File: src/rtl/updown_sweep_ctrl.sv
// ============================================================================
//  Module   : updown_sweep_ctrl
//  Brief    : Triangular sweep sequencer for an 8-bit up/down counter.
//             Generates direction and step strobes between programmable
//             low/high limits with step prescaler, end-point dwell, cycle
//             count, start/abort control and done/error status.
//             Optional macro SWEEP_PAUSE_EN adds an in_Pause freeze input.
//  Revision : 1.0 - initial release
// ============================================================================
`default_nettype none

module updown_sweep_ctrl #(
  parameter int WIDTH   = 8,
  parameter int DIV_W   = 8,
  parameter int DWELL_W = 8,
  parameter int CYC_W   = 4
) (
  input  logic               in_Clk,
  input  logic               in_Reset,
  input  logic               in_Start,
  input  logic               in_Abort,
  input  logic [WIDTH-1:0]   in_LowLimit,
  input  logic [WIDTH-1:0]   in_HighLimit,
  input  logic [DIV_W-1:0]   in_StepDiv,
  input  logic [DWELL_W-1:0] in_Dwell,
  input  logic [CYC_W-1:0]   in_Cycles,
`ifdef SWEEP_PAUSE_EN
  input  logic               in_Pause,
`endif
  output logic [WIDTH-1:0]   out_Count,
  output logic               out_UporDown,
  output logic               out_Step,
  output logic               out_Busy,
  output logic               out_Done,
  output logic               out_Err
);

  typedef enum logic [2:0] {
    S_IDLE     = 3'd0,
    S_UP       = 3'd1,
    S_DWELL_HI = 3'd2,
    S_DOWN     = 3'd3,
    S_DWELL_LO = 3'd4
  } state_t;

  state_t state, state_next;

  // Configuration captured at start; inputs are ignored while busy
  logic [WIDTH-1:0]   low_cfg, high_cfg;
  logic [DIV_W-1:0]   div_cfg;
  logic [DWELL_W-1:0] dwell_cfg;
  logic [CYC_W-1:0]   cycles_cfg;

  logic [DIV_W-1:0]   presc;
  logic [DWELL_W-1:0] dwell_cnt;
  logic [CYC_W-1:0]   cyc_cnt;
  logic [WIDTH-1:0]   count;
  logic               updown;
  logic               done;
  logic               err;

  logic               busy;
  logic               pause;
  logic               tick;
  logic               run_state;
  logic               dwell_state;
  logic               dwell_last;
  logic [WIDTH-1:0]   count_inc;
  logic [WIDTH-1:0]   count_dec;
  logic [CYC_W-1:0]   cyc_new;
  logic               step;
  logic               load_cfg;
  logic               err_set;
  logic               done_set;
  logic               cyc_inc;

  assign busy = (state != S_IDLE);

`ifdef SWEEP_PAUSE_EN
  // Pause only matters while a sweep is running
  assign pause = in_Pause & busy;
`else
  assign pause = 1'b0;
`endif

  assign tick        = (presc == div_cfg);
  assign run_state   = (state == S_UP) || (state == S_DOWN);
  assign dwell_state = (state == S_DWELL_HI) || (state == S_DWELL_LO);
  assign dwell_last  = (dwell_cnt == (dwell_cfg - DWELL_W'(1)));
  assign count_inc   = count + WIDTH'(1);
  assign count_dec   = count - WIDTH'(1);
  assign cyc_new     = cyc_cnt + CYC_W'(1);

  // State register
  always_ff @(posedge in_Clk) begin
    if (in_Reset) begin
      state <= S_IDLE;
    end else begin
      state <= state_next;
    end
  end

  // Next-state and step/status decode; abort beats pause beats normal flow
  always_comb begin
    state_next = state;
    step       = 1'b0;
    load_cfg   = 1'b0;
    err_set    = 1'b0;
    done_set   = 1'b0;
    cyc_inc    = 1'b0;
    if (busy && in_Abort) begin
      state_next = S_IDLE;
    end else if (pause) begin
      state_next = state;
    end else begin
      case (state)
        S_IDLE: begin
          if (in_Start && !in_Abort) begin
            if (in_LowLimit < in_HighLimit) begin
              load_cfg   = 1'b1;
              state_next = S_UP;
            end else begin
              err_set = 1'b1;
            end
          end
        end
        S_UP: begin
          if (tick) begin
            step = 1'b1;
            if (count_inc == high_cfg) begin
              if (dwell_cfg == '0) state_next = S_DOWN;
              else                 state_next = S_DWELL_HI;
            end
          end
        end
        S_DWELL_HI: begin
          if (dwell_last) state_next = S_DOWN;
        end
        S_DOWN: begin
          if (tick) begin
            step = 1'b1;
            if (count_dec == low_cfg) begin
              cyc_inc = 1'b1;
              if ((cycles_cfg != '0) && (cyc_new == cycles_cfg)) begin
                state_next = S_IDLE;
                done_set   = 1'b1;
              end else if (dwell_cfg == '0) begin
                state_next = S_UP;
              end else begin
                state_next = S_DWELL_LO;
              end
            end
          end
        end
        S_DWELL_LO: begin
          if (dwell_last) state_next = S_UP;
        end
        default: state_next = S_IDLE;
      endcase
    end
  end

  // Datapath: config capture, count, counters, direction and status pulses
  always_ff @(posedge in_Clk) begin
    if (in_Reset) begin
      low_cfg    <= '0;
      high_cfg   <= '0;
      div_cfg    <= '0;
      dwell_cfg  <= '0;
      cycles_cfg <= '0;
      presc      <= '0;
      dwell_cnt  <= '0;
      cyc_cnt    <= '0;
      count      <= '0;
      updown     <= 1'b1;
      done       <= 1'b0;
      err        <= 1'b0;
    end else begin
      done <= done_set;
      err  <= err_set;

      if (load_cfg) begin
        low_cfg    <= in_LowLimit;
        high_cfg   <= in_HighLimit;
        div_cfg    <= in_StepDiv;
        dwell_cfg  <= in_Dwell;
        cycles_cfg <= in_Cycles;
        count      <= in_LowLimit;
        cyc_cnt    <= '0;
      end else begin
        if (step && (state == S_UP))   count <= count_inc;
        if (step && (state == S_DOWN)) count <= count_dec;
        if (cyc_inc)                   cyc_cnt <= cyc_new;
      end

      // Direction follows the run state being entered; held in IDLE
      if (state_next == S_UP)        updown <= 1'b1;
      else if (state_next == S_DOWN) updown <= 1'b0;

      // Prescaler restarts on every state change so each run starts in phase
      if (state_next != state)       presc <= '0;
      else if (run_state && !pause)  presc <= tick ? '0 : presc + DIV_W'(1);

      if (state_next != state)        dwell_cnt <= '0;
      else if (dwell_state && !pause) dwell_cnt <= dwell_cnt + DWELL_W'(1);
    end
  end

  assign out_Count    = count;
  assign out_UporDown = updown;
  assign out_Step     = step;
  assign out_Busy     = busy;
  assign out_Done     = done;
  assign out_Err      = err;

endmodule

`default_nettype wire
File: config.mk
export PLATFORM = asap7
export DESIGN_NAME = updown_sweep_ctrl
export DESIGN_NICKNAME = d
export VERILOG_FILES = /design/src/rtl/updown_sweep_ctrl.sv
export SDC_FILE = /design/constraint.sdc
export NUM_CORES = 1
export LEC_CHECK = 0
export CORE_UTILIZATION = 28
export CORNER = BC
export DETAILED_ROUTE_END_ITERATION = 7
export DONT_BUFFER_PORTS = 1
export PLACE_DENSITY_LB_ADDON = 0.2
export SYNTH_ARGS = -nofsm -noshare
export SYNTH_HDL_FRONTEND = slang
export SYNTH_SLANG_ARGS = --single-unit
File: constraint.sdc
# times in ps, capacitances in fF
create_clock -name in_Clk -period 470 [get_ports in_Clk]
set_input_delay 23.5 -clock in_Clk [delete_from_list [all_inputs] [get_ports in_Clk]]
set_output_delay 23.5 -clock in_Clk [all_outputs]
set_load 10 [all_outputs]
## Yosys cells after proc, flatten, opt, wreduce, memory -nomap -nowiden

Cells that the tools add are included.

- Flip-flop bits (word level): 70
- Logic and storage cells: 86
- Bits in latches: 0
- RAM bits: 0
- Input bits: 40
- ROM bits: 0
- Memories kept: 0
- Output and inout port bits: 13

- $add $sub $neg: 6
- Bitwise operators: 5
- Equality and inequality tests: 12
- Shift operators: 0
- Multipliers: 0
- Divide/modulo/power cells: 0
- Order comparisons: 1
- Multiplexer cells: 30
- Reductions and logical operators: 19

Operator list:

| kind | number |
|---|---|
| $mux W3 | 11 |
| $eq A8 B8 Y1 | 4 |
| $mux W8 | 4 |
| $add A8 B1 Y8 const B | 3 |
| $sub A8 B1 Y8 const B | 2 |
| $pmux W3 S5 | 1 |
| $mux W1 | 14 |
| $eq A3 B2 Y1 const B | 3 |
| $logic_not A8 Y1 | 1 |
| $lt A8 B8 Y1 | 1 |
| $reduce_or A2 Y1 | 4 |
| $eq A3 B1 Y1 const B | 2 |
| $reduce_bool A3 Y1 | 2 |
| $logic_and A1 B1 Y1 | 5 |
| $not A1 Y1 | 5 |
| $reduce_or A5 Y1 | 1 |
| $add A4 B1 Y4 const B | 1 |
| $eq A4 B4 Y1 | 1 |
| $reduce_bool A4 Y1 | 1 |
| $reduce_or A4 Y1 | 1 |
| $eq A3 B3 Y1 const B | 1 |
| $logic_not A3 Y1 | 1 |
| $ne A3 B3 Y1 | 1 |
| $logic_or A1 B1 Y1 | 2 |
| $logic_not A1 Y1 | 1 |

## Logic depth before layout (Yosys ltp)

Gate-level depths: netlist of the first run.

- Word-level depth: 10
- Mapped depth: 11
- Gate-level depth less buffers: 8

## Worst setup path before layout of the first run

OpenSTA, ideal clock, no wires.

- Kind: flip-flop to flip-flop
- From: register count[0], in the netlist out_Count[0]
- To: register dwell_cnt[6]
- Arrival time: 279.2 ps
- Setup time: 5.7 ps
- Data required time: 464.3 ps
- Slack: 185.1 ps
- Stages on the path, launching flop included: 11
- Clock period less this slack: 284.9 ps
- Buffers on the path: 2
- Cells stage by stage: DFFHQNx1 -> BUFx6f -> INVx1 -> AND4x1 -> OR3x1 -> AND5x1 -> AND4x1 -> AOI221x1 -> BUFx3 -> OA211x2 -> AND3x2

- Word-level cells in the longest chain between the ends: 8
- Elaborated cells between the ends (all ways): 12
- Those cells by class: add/sub (2); eq/ne (3); mux (6); reduce/logical (1)

RTL lines:

| item | RTL line | source |
|---|---|---|
| start, declared | 57 | `logic [WIDTH-1:0] count;` |
| start signal, assigned | 188 | `count <= in_LowLimit;` |
| start signal, assigned | 191 | `if (step && (state == S_UP)) count <= count_inc;` |
| start signal, assigned | 192 | `if (step && (state == S_DOWN)) count <= count_dec;` |
| $sub A8 B1 Y8 / $add A8 B1 Y8 (equally long branches) | 91, 90 |  |
| $eq A8 B8 Y1 (on tied branches) | 142, 130 |  |
| $mux W3 (on tied branches) | 142, 130 |  |
| $mux W3 (on tied branches) | 140, 128 |  |
| $pmux W3 S5 * | 116 | `case (state)` |
| $mux W3 * | 111 | `if (busy && in_Abort) begin` |
| $ne A3 B3 Y1 * | 204 | `if (state_next != state) dwell_cnt <= '0;` |
| $reduce_or A2 Y1 (no line) * | n/a |  |
| end signal, assigned | 205 | `else if (dwell_state && !pause) dwell_cnt <= dwell_cnt + DWELL_W'(1);` |
| end, declared | 55 | `logic [DWELL_W-1:0] dwell_cnt;` |

Mark *: on every way between the ends. The rest lies on a longest branch, timed or not.
A chain may end at the register's enable or synchronous reset.

## Final worst setup path of the first run

- From: register count[0], in the netlist out_Count[0]
- To: register dwell_cnt[4]

Same word-level chain as after synthesis.

==> flow_summary.json, run 1 <==
{
  "skew_ps": 3.65,
  "start_kind": "flip-flop",
  "grt_pass1_wl_mm": 2.42,
  "cts_tree": "built",
  "insertion_delay_ps": 48,
  "reg2reg_to": "dwell_cnt[4]",
  "grt_pass1_vias": 4894,
  "tightest_slew_ps": 190,
  "p_clk_share_pct": 26.3,
  "grt_setup_unrepaired": "no",
  "report.final.setup_viol": 0,
  "synthToLayoutAreaGrowth_pct": 11.3,
  "intPower_uw": 411,
  "synth-seq-area-share_pct": 29.6,
  "reg2reg_depth": 8,
  "ys.warnings.count": 1,
  "period_share_pct": 74.5,
  "die_x_um": 17.7,
  "fin_crit_ps": 350,
  "grtUsagem2_pct": 12.5,
  "synthArstFlopShare_pct": 0,
  "clk_pin_slew_ps": 17,
  "syn_nets": 581,
  "root_buffer": "BUFx4",
  "cp_slowest_cell": "DFFHQNx1",
  "p_leak_uw": 0.0513,
  "crit_path_max_incr_delay_ps": 60,
  "wirelength_mm": 1.56,
  "avgRoutedWirePerCell_um": 2.17,
  "die_y_um": 17.7,
  "status": "finished clean",
  "cts.sinks": 70,
  "grt_util_all_layers_pct": 5.99,
  "slew_headroom_pct": 40.5,
  "place_hpwl_mm": 1.12,
  "grt_use_m4_pct": 2.05,
  "cts_made_buffers": 9,
  "syn_area_um2": 69.1,
  "cap_violations": 0,
  "core_um2": 241,
  "clockBufferDepth": 2,
  "synth_top_cell_area_share_pct": 29.6,
  "combPwrFrac_pct": 30.3,
  "synth_area_leader_cell": "DFFHQNx1",
  "die_area_um2": 313,
  "diodes": 0,
  "synthCells": 541,
  "drive_gt1_share_pct": 44.4,
  "arrival_ps": 395,
  "powerDensity_nw_per_um2": 7780,
  "use_m3_pct": 12.7,
  "hold_depth": 3,
  "antenna_left": 0,
  "ys_seq_elements": 70,
  "crit_fanout": 16,
  "hold_viol": 0,
  "postCtsSetupRepairBufs": 0,
  "endpoint_kind": "flip-flop",
  "cpMostUsedCell": "AND4x1",
  "min_from": "in_LowLimit[6]",
  "start_util_pct": 28.7,
  "fin_cells": 716,
  "synthFlopType": "DFFHQNx1",
  "drt_iter0_drc": 98,
  "fmax_mhz": 2860,
  "drv_slew": 0,
  "power.total_uw": 598,
  "holdPathEnd": "low_cfg[6]",
  "worstPathCellList": "INVx1 -> AND4x1 -> OR3x1 -> AND5x1 -> AND4x1 -> AOI221x1 -> OA211x2 -> AND3x1",
  "ioPinCount": 53,
  "row_count": 57,
  "reg2reg_setup_slack_ps": 120,
  "switching_share_pct": 31.2,
  "dr.pass1.iters": 3,
  "place_congestion": 0.536,
  "viasPerCell": 7.12,
  "avgSynthCellArea_um2": 0.128,
  "vdd_drop_max_mv": 1.71,
  "drcViolationCount": 0,
  "pwr-share-seq_pct": 43.4,
  "worstHoldPathType": "primary input to flip-flop",
  "grt_overflow": 0,
  "criticalPathCategory": "flip-flop to flip-flop",
  "tns_ps": 0,
  "r2r_start": "out_Count[0]",
  "portBuffers": 0,
  "cts.htree.levels": 3,
  "grt_max_degree": 42,
  "p_sw_uw": 186,
  "final_net_count": 638,
  "cts_resized": 0,
  "place_inst": 625,
  "synth.area.top_cells": "DFFHQNx1 30%, OA211x2 9.6%, NAND2x1 8.0%",
  "vias": 5095,
  "worst_ep_required_time_ps": 515,
  "top_usage_layer": "M3",
  "synth_cell_types": 40
}
==> through the flow <==
step           util [%]  setup slack [ps]  instance area, um2  hold slack [ps]
3_5_place_dp       28.9               121                69.7             21.7
2_1_floorplan         -               185                69.1             28.7
4_1_cts            31.9               122                76.8           0.0490
3_3_place_gp       28.9               123                69.7             21.7
6_report           31.9               120                76.9             3.52
5_1_grt            31.9               107                76.9            0.181
==> worst max-delay path by stage <==
stage | to | depth (start not counted) | from | slack, ps
after floorplan | dwell_cnt[6] | 10 | out_Count[0] | 185
after CTS | cycles_cfg[1] | 8 | state[0] | 122
after global routing | cycles_cfg[1] | 8 | state[0] | 107
after global placement | cycles_cfg[0] | 7 | state[0] | 123
final | dwell_cnt[4] | 8 | out_Count[0] | 120
after detailed placement | presc[1] | 8 | out_Count[0] | 121
==> registers in the layout, summed over array words and instances (netlist names), 8 cells and up <==
register	count
div_cfg	8
dwell_cfg	8
dwell_cnt	8
high_cfg	8
low_cfg	8
out_Count	8
presc	8
==> area by class of cell <==
cell class	instances	area, um2
timing repair buffer	80	5.89
fill	1170	164
tap	114	3.32
clock buffer	15	1.60
multi-input combinational	391	43.6
sequential	70	20.4
inverter	46	2.03
==> cell usage in the layout (no fill, tap or decap), types with 3 or more instances in the layout <==
cell      netlist  layout
AND2x2         16      16
AND3x1         39      39
AND3x2         10      10
AND4x1          9       9
AND5x1          7       7
AO21x1         17      16
AO32x1          7       7
AOI211x1        4       4
AOI21x1         8       8
AOI22x1         4       4
BUFx2          23      79
BUFx3           4       4
BUFx4           0       9
DFFHQNx1       70      70
INVx1          45      45
NAND2x1        63      63
NOR2x1         10      10
NOR3x1          4       4
OA211x2        57      57
OA21x2         12      12
OAI21x1         7       7
OAI22x1         4       4
OR2x2          14      14
OR3x1          21      21
OR4x1           6       6
OR5x1           3       3
XNOR2x2        30      30
XOR2x2         24      24
==> synthesized netlist by cell type (2+ instances only) <==
cell type	instances
AOI22x1	4
AND3x1	39
NAND3x1	2
XNOR2x2	30
AND4x1	9
AOI211x1	4
XOR2x2	24
OA211x2	57
BUFx2	23
BUFx6f	6
BUFx3	4
OR4x1	6
NAND2x1	63
NOR2x1	10
AO32x1	7
AOI21x1	8
XNOR2x1	2
AO22x1	2
INVx1	45
AND5x1	7
OR3x1	21
OAI22x1	4
NOR3x1	4
AND2x2	16
OR2x2	14
AO21x1	17
DFFHQNx1	70
OR3x2	2
OAI21x1	7
OR5x1	3
OA21x2	12
AND3x2	10
AOI221x1	2
==> power groups by stage <==
| stage | clock network [uW] | logic [uW] | registers (uW) |
|---|---|---|---|
| after CTS | 159 | 182 | 260 |
| after detailed placement | 0 | 164 | 268 |
| after global placement | 0 | 163 | 268 |
| after floorplan | 0 | 160 | 263 |
| final | 157 | 181 | 259 |
| after global routing | 166 | 189 | 260 |
==> worst max-delay path: cells and delay by family, from the launching register on <==
kind | cells | cell delay (ps)
AND/OR/NAND/NOR | 5 | 117
AO/OA/AOI/OAI | 2 | 111
flip-flops | 1 | 60
buffers and inverters | 1 | 55
==> routing by layer <==
metal  up-vias  routed length [um]
M5           0                  47
M1        2018                   -
M7           -                   0
M2        2859                 610
M3         169                 802
M4          49                  94
M6           0                   0
==> logic make-up after synthesis <==
logic type,after synthesis,synth area share (%)
compound gates,126,21.4
xor+xnor,56,13.0
buf+inv,80,7.30
flops,70,29.6
simple gates,209,28.7
==> what timing repair did <==
item,CTS,global route
setup endpoints to repair,0,0
hold buffers,75,1
endpoints found under the hold margin,46,1
Power figures use the tool's default switching activity.
==> inputs of run 2 (changes only) <==
--- a/config.mk
+++ b/config.mk
@@ -5,6 +5,7 @@
 export SDC_FILE = /design/constraint.sdc
 export NUM_CORES = 1
 export LEC_CHECK = 0
+export ABC_AREA = 1
 export CORE_UTILIZATION = 28
 export CORNER = BC
 export DETAILED_ROUTE_END_ITERATION = 7
==> constraint.sdc (replaced) <==
# times in ps, capacitances in fF
create_clock -name in_Clk -period 334 [get_ports in_Clk]
set_input_delay 16.7 -clock in_Clk [delete_from_list [all_inputs] [get_ports in_Clk]]
set_output_delay 16.7 -clock in_Clk [all_outputs]
set_load 10 [all_outputs]
==> run 2 against run 1 <==
Effect of this change: sequential share of layout area fell by 4.4 points; clock power increased by 130%; combinational power is 93% higher; area after synthesis rose by 13%; final cell count up 21%; synthesized cell count up 16%; flip-flop and latch count unchanged; global-route usage barely moved; worst setup slack got worse by 100 ps; hold slack got worse by 1.0 ps; non-clock buffer count is 43 higher; first-iteration DRC count decreased by 32%; highest routed layer unchanged.
==> flow_summary.json, run 2 <==
{
  "status": "finished clean",
  "multi_input_area_um2": 52.1,
  "synth_top_cell_area_share_pct": 26.1,
  "die_y_um": 18.7,
  "criticalPathCategory": "flip-flop to flip-flop",
  "hold_viol": 0,
  "cpMostUsedCell": "NOR2x1",
  "syn_nets": 667,
  "min_from": "in_HighLimit[0]",
  "fin_hold_ws_ps": 2.47,
  "synthCells": 627,
  "crit_start": "out_Count[1]",
  "avgRoutedWirePerCell_um": 1.91,
  "pwr-share-seq_pct": 33.3,
  "grt_max_degree": 33,
  "ioPinCount": 53,
  "postCtsSetupRepairBufs": 0,
  "place_hpwl_mm": 1.31,
  "r2r_start": "out_Count[1]",
  "p_leak_uw": 0.0594,
  "tns_ps": 0,
  "drcViolationCount": 0,
  "grt_pass1_vias": 5267,
  "vdd_drop_max_mv": 4.74,
  "endpoint_kind": "flip-flop",
  "ys_seq_elements": 70,
  "insertion_delay_ps": 49,
  "portBuffers": 0,
  "start_util_pct": 28.5,
  "clockBufferDepth": 2,
  "cts_made_buffers": 9,
  "reg2reg_setup_slack_ps": 17,
  "tightest_slew_ps": 98.6,
  "seq_area_um2": 20.4,
  "die_area_um2": 350,
  "core_um2": 274,
  "worstPathCellList": "BUFx3 -> XOR2x2 -> NOR2x1 -> OAI21x1 -> NOR2x1 -> NAND2x1 -> NOR2x1 -> NAND2x1 -> OAI21x1 -> NAND2x1 -> NOR2x1 -> AOI21x1 -> XOR2x2 -> BUFx3 -> NOR3x1",
  "synth_commonest_cells": "82 x INVx1, 80 x NAND2x1, 70 x DFFHQNx1",
  "synth_cell_types": 34,
  "combPwrFrac_pct": 32.7,
  "cts.sinks": 70,
  "arrival_ps": 356,
  "period_share_pct": 94.9,
  "final_cell_mix": "102 x BUFx2, 82 x INVx1, 80 x NAND2x1",
  "viasPerCell": 6.26,
  "synth-seq-area-share_pct": 26.1,
  "cts_tree": "built",
  "synthArstFlopShare_pct": 0,
  "synth.most_common_cell": "INVx1",
  "final_common_cell": "BUFx2",
  "ys.warnings.count": 1,
  "cap_violations": 0,
  "synthFlopType": "DFFHQNx1",
  "drt_iter0_drc": 67,
  "avgSynthCellArea_um2": 0.125,
  "dr.pass1.iters": 4,
  "reg2reg_depth": 15,
  "intPower_uw": 713,
  "cts_resized": 0,
  "synth.area.top_cells": "DFFHQNx1 26%, NAND2x1 9.0%, XOR2x2 8.0%",
  "crit_fanout": 8,
  "root_buffer": "BUFx4",
  "fmax_mhz": 3150,
  "cp_slowest_cell": "DFFHQNx1",
  "diodes": 0,
  "p_clk_share_pct": 34.0,
  "row_count": 61,
  "num-fill-cells": 1305,
  "cts.htree.levels": 3,
  "final_net_count": 782,
  "synth_area_leader_cell": "DFFHQNx1",
  "grt_pass1_wl_mm": 2.64,
  "vias": 5437,
  "critPathTopFamily": "simple AND/OR/NAND/NOR gates",
  "place_congestion": 0.539,
  "die_x_um": 18.7,
  "antenna_left": 0,
  "grt_overflow": 0,
  "grt_util_all_layers_pct": 6.04,
  "worst-path-buf-inv": 2,
  "switching_share_pct": 33.2,
  "crit_path_max_incr_delay_ps": 59,
  "fin_crit_ps": 317,
  "report.final.setup_viol": 0,
  "synthToLayoutAreaGrowth_pct": 17.8,
  "worstHoldPathType": "primary input to flip-flop",
  "hold_depth": 5,
  "utilization_pct": 33.6,
  "skew_ps": 4.28,
  "powerDensity_nw_per_um2": 11600,
  "clk_pin_slew_ps": 19,
  "slew_headroom_pct": 69.2,
  "syn_area_um2": 78.1,
  "drive_gt1_share_pct": 38.3,
  "grt_setup_unrepaired": "no",
  "holdPathEnd": "high_cfg[0]",
  "reg2reg_to": "dwell_cnt[4]",
  "worst_ep_required_time_ps": 373,
  "wirelength_mm": 1.66,
  "start_kind": "flip-flop",
  "drv_slew": 0,
  "p_sw_uw": 354
}
-- run 2: per-layer routing --
layer  wire (um)  GRT usage, %
M7             0             0
M6             0             0
M5            49          1.57
M4            93          1.67
M3           826          12.6
M2           692          13.5
-- run 2: kinds of logic after synthesis --
logic type | synth area share, %
simple gates | 35.1
compound gates | 21.1
flops | 26.1
fa+ha+maj | 0.168
buf+inv | 7.22
xor+xnor | 10.3
-- run 2: timing repair --
item / 4_1_cts / 5_1_grt
hold buffers: 102 / 0
endpoints found under the setup margin: 0 / 0
endpoints found under the hold margin: 44 / 0
-- run 2: area by class of cell --
| cell class | count | share of cell area [%] |
|---|---|---|
| clock buffer | 14 | 2.93 |
| clock inverter | 2 | 0.238 |
| inverter | 84 | 4.02 |
| multi-input combinational | 454 | 56.6 |
| sequential | 70 | 22.2 |
| tap | 122 | 3.86 |
| timing repair buffer | 123 | 10.2 |
-- run 2: how the worst max path moves through the flow --
stage	depth (start not counted)	to
global placement	15	dwell_cnt[4]
finish	15	dwell_cnt[4]
detailed placement	15	dwell_cnt[4]
global route	15	dwell_cnt[4]
CTS	15	dwell_cnt[4]
floorplan	13	presc[4]
-- run 2: per-stage QoR --
stage / cell area (um2) / power, uW / std cells / worst slack (ps)
6_report: 92.1 / 1070 / 869 / 16.9
3_3_place_gp: 81.7 / 689 / 751 / 16.2
3_5_place_dp: 81.7 / 690 / 751 / 13.3
5_1_grt: 92.1 / 1100 / 869 / 1.02
2_1_floorplan: 78.1 / 663 / 627 / 2.28
4_1_cts: 92.1 / 1080 / 869 / 16.0
-- run 2: power groups by stage --
stage | Clock, uW | Combinational, uW | Sequential, uW
floorplan | 0 | 299 | 364
global placement | 0 | 321 | 368
detailed placement | 0 | 322 | 368
CTS | 368 | 352 | 356
global route | 377 | 366 | 357
finish | 363 | 349 | 355
-- run 2: tightest hold or removal path: stages --
cell     delay (ps)
BUFx2            10
INVx1             5
BUFx2            13
AOI21x1           6
BUFx2            12
==> inputs of run 3 (changes only) <==
--- a/config.mk
+++ b/config.mk
@@ -6,7 +6,7 @@
 export NUM_CORES = 1
 export LEC_CHECK = 0
 export ABC_AREA = 1
-export CORE_UTILIZATION = 28
+export CORE_UTILIZATION = 55
 export CORNER = BC
 export DETAILED_ROUTE_END_ITERATION = 7
 export DONT_BUFFER_PORTS = 1
==> run 3 against run 2 <==
Effect of this change: register-to-register slack worse by 7 ps; maximum frequency fell by 2.1%; count of clock-buffer cells in the layout did not move; via count increased by 1.4%; flip-flop and latch count unchanged; die area decreased by 45%; power down 13%.
==> flow_summary.json, run 3 (synthesis results as in run 2) <==
{
  "clk_pin_slew_ps": 17,
  "root_buffer": "BUFx4",
  "num-fill-cells": 728,
  "hold_viol": 0,
  "report.final.setup_viol": 0,
  "cts_made_buffers": 9,
  "drt_iter0_drc": 54,
  "place_inst": 709,
  "period_share_pct": 97.0,
  "place_congestion": 0.557,
  "fin_crit_ps": 324,
  "clockBufferDepth": 2,
  "antenna_left": 0,
  "p_leak_uw": 0.0578,
  "cpMostUsedCell": "NAND2x1",
  "endpoint_kind": "flip-flop",
  "tightest_slew_ps": 155,
  "tns_ps": 0,
  "drcViolationCount": 0,
  "insertion_delay_ps": 48,
  "grt_util_all_layers_pct": 10.1,
  "crit_fanout": 16,
  "ioPinCount": 53,
  "slew_headroom_pct": 51.6,
  "powerDensity_nw_per_um2": 10400,
  "fmax_mhz": 3090,
  "worstPathCellList": "NAND3x2 -> NOR2x2 -> NAND2x1 -> NAND2x1 -> AOI21x1 -> NOR2x1 -> NAND2x1 -> OAI21x1 -> NAND2x1 -> NOR2x1 -> AOI21x1 -> XOR2x2 -> BUFx6f -> NOR3x2",
  "crit_path_max_incr_delay_ps": 59,
  "core_um2": 138,
  "portBuffers": 0,
  "grt_overflow": 0,
  "fin_hold_ws_ps": 1.94,
  "status": "finished clean",
  "cp_slowest_cell": "DFFHQNx2",
  "die_x_um": 13.9,
  "viasPerCell": 6.67,
  "synthToLayoutAreaGrowth_pct": 14.5,
  "multi_input_area_um2": 52.1,
  "avgRoutedWirePerCell_um": 1.86,
  "grt_setup_unrepaired": "no",
  "worstHoldPathType": "primary input to flip-flop",
  "row_count": 43,
  "worst-path-buf-inv": 1,
  "arrival_ps": 360,
  "reg2reg_setup_slack_ps": 10,
  "place_hpwl_mm": 1.12,
  "power.total_uw": 932,
  "diodes": 0,
  "grt_max_degree": 33,
  "grt_pass1_wl_mm": 2.49,
  "cts_tree": "built",
  "drive_gt1_share_pct": 38.2,
  "dpl_cell_area_um2": 80.1,
  "grt_pass1_vias": 5248,
  "cts.sinks": 70,
  "drv_slew": 0,
  "final_cell_mix": "100 x BUFx2, 82 x INVx1, 80 x NAND2x1",
  "cts.htree.levels": 3,
  "final_common_cell": "BUFx2",
  "cap_violations": 0,
  "vias": 5513,
  "fin_cells": 827,
  "start_util_pct": 56.7,
  "worst_ep_required_time_ps": 370,
  "start_kind": "flip-flop",
  "dr.pass1.iters": 5,
  "die_y_um": 13.9,
  "vdd_drop_max_mv": 4.19,
  "critPathTopFamily": "simple AND/OR/NAND/NOR gates",
  "skew_ps": 2.93,
  "seq_area_um2": 20.5,
  "die_area_um2": 194,
  "wirelength_mm": 1.54,
  "final_net_count": 776,
  "fin_area_um2": 89.4,
  "criticalPathCategory": "flip-flop to flip-flop"
}
run 3: cell types whose count changed in the layout (fill, tap and decap cells not counted), sizes merged:
cell,previous run,this run
BUF,137,131
run 3: path summary, 6_finish.rpt:
kind / from / end / cells past startpoint
setup reg to reg: out_Count[1] / presc[7] / 14
setup / recovery: out_Count[1] / presc[7] / 14
hold / removal: in_LowLimit[5] / out_Err / 4
hold reg to reg: cyc_cnt[3] / cyc_cnt[3] / 1
run 3: layout make-up:
type                            count  area share [%]
Clock buffer                       14            1.76
Clock inverter                      2           0.163
Inverter                           84            4.14
Multi-Input combinational cell    454            58.2
Sequential cell                    70            22.9
Tap cell                           86            2.80
Timing Repair Buffer              117            10.0
run 3: metal layers:
| layer | wire (um) | track usage (%) |
|---|---|---|
| M7 | 0 | 0 |
| M2 | 631 | 23.6 |
| M4 | 149 | 3.45 |
| M5 | 41 | 2.70 |
| M6 | 0 | 0 |
| M3 | 713 | 19.3 |
run 3: worst register-to-register path: stages (launching register included):
cell      delay, ps
DFFHQNx2         59
NAND3x2          32
NOR2x2           24
NAND2x1          19
NAND2x1          15
AOI21x1          13
NOR2x1           16
NAND2x1          13
OAI21x1          11
NAND2x1          11
NOR2x1           13
AOI21x1          14
XOR2x2           25
BUFx6f           21
NOR3x2           26
run 3: power by group:
part | internal [uW] | leakage [uW] | switching (uW) | total (uW)
Sequential | 338 | 0.0116 | 19.1 | 357
Clock | 113 | 0.00132 | 119 | 231
Combinational | 144 | 0.0449 | 200 | 344
Total | 594 | 0.0578 | 337 | 932
run 3: repair_timing:
action                                  4_1_cts  5_1_grt
setup buffers                                 0        3
resized for setup                             0        3
hold buffers                                 99        0
endpoints found under the hold margin        44        0
endpoints found under the setup margin        0       16
run 3: metrics by stage:
stage               setup slack [ps]  util, %
floorplan                       2.28        -
finish                          10.1     64.9
global route                    1.71     64.9
CTS                             5.74     64.6
global placement                7.86     58.1
detailed placement              2.82     58.1
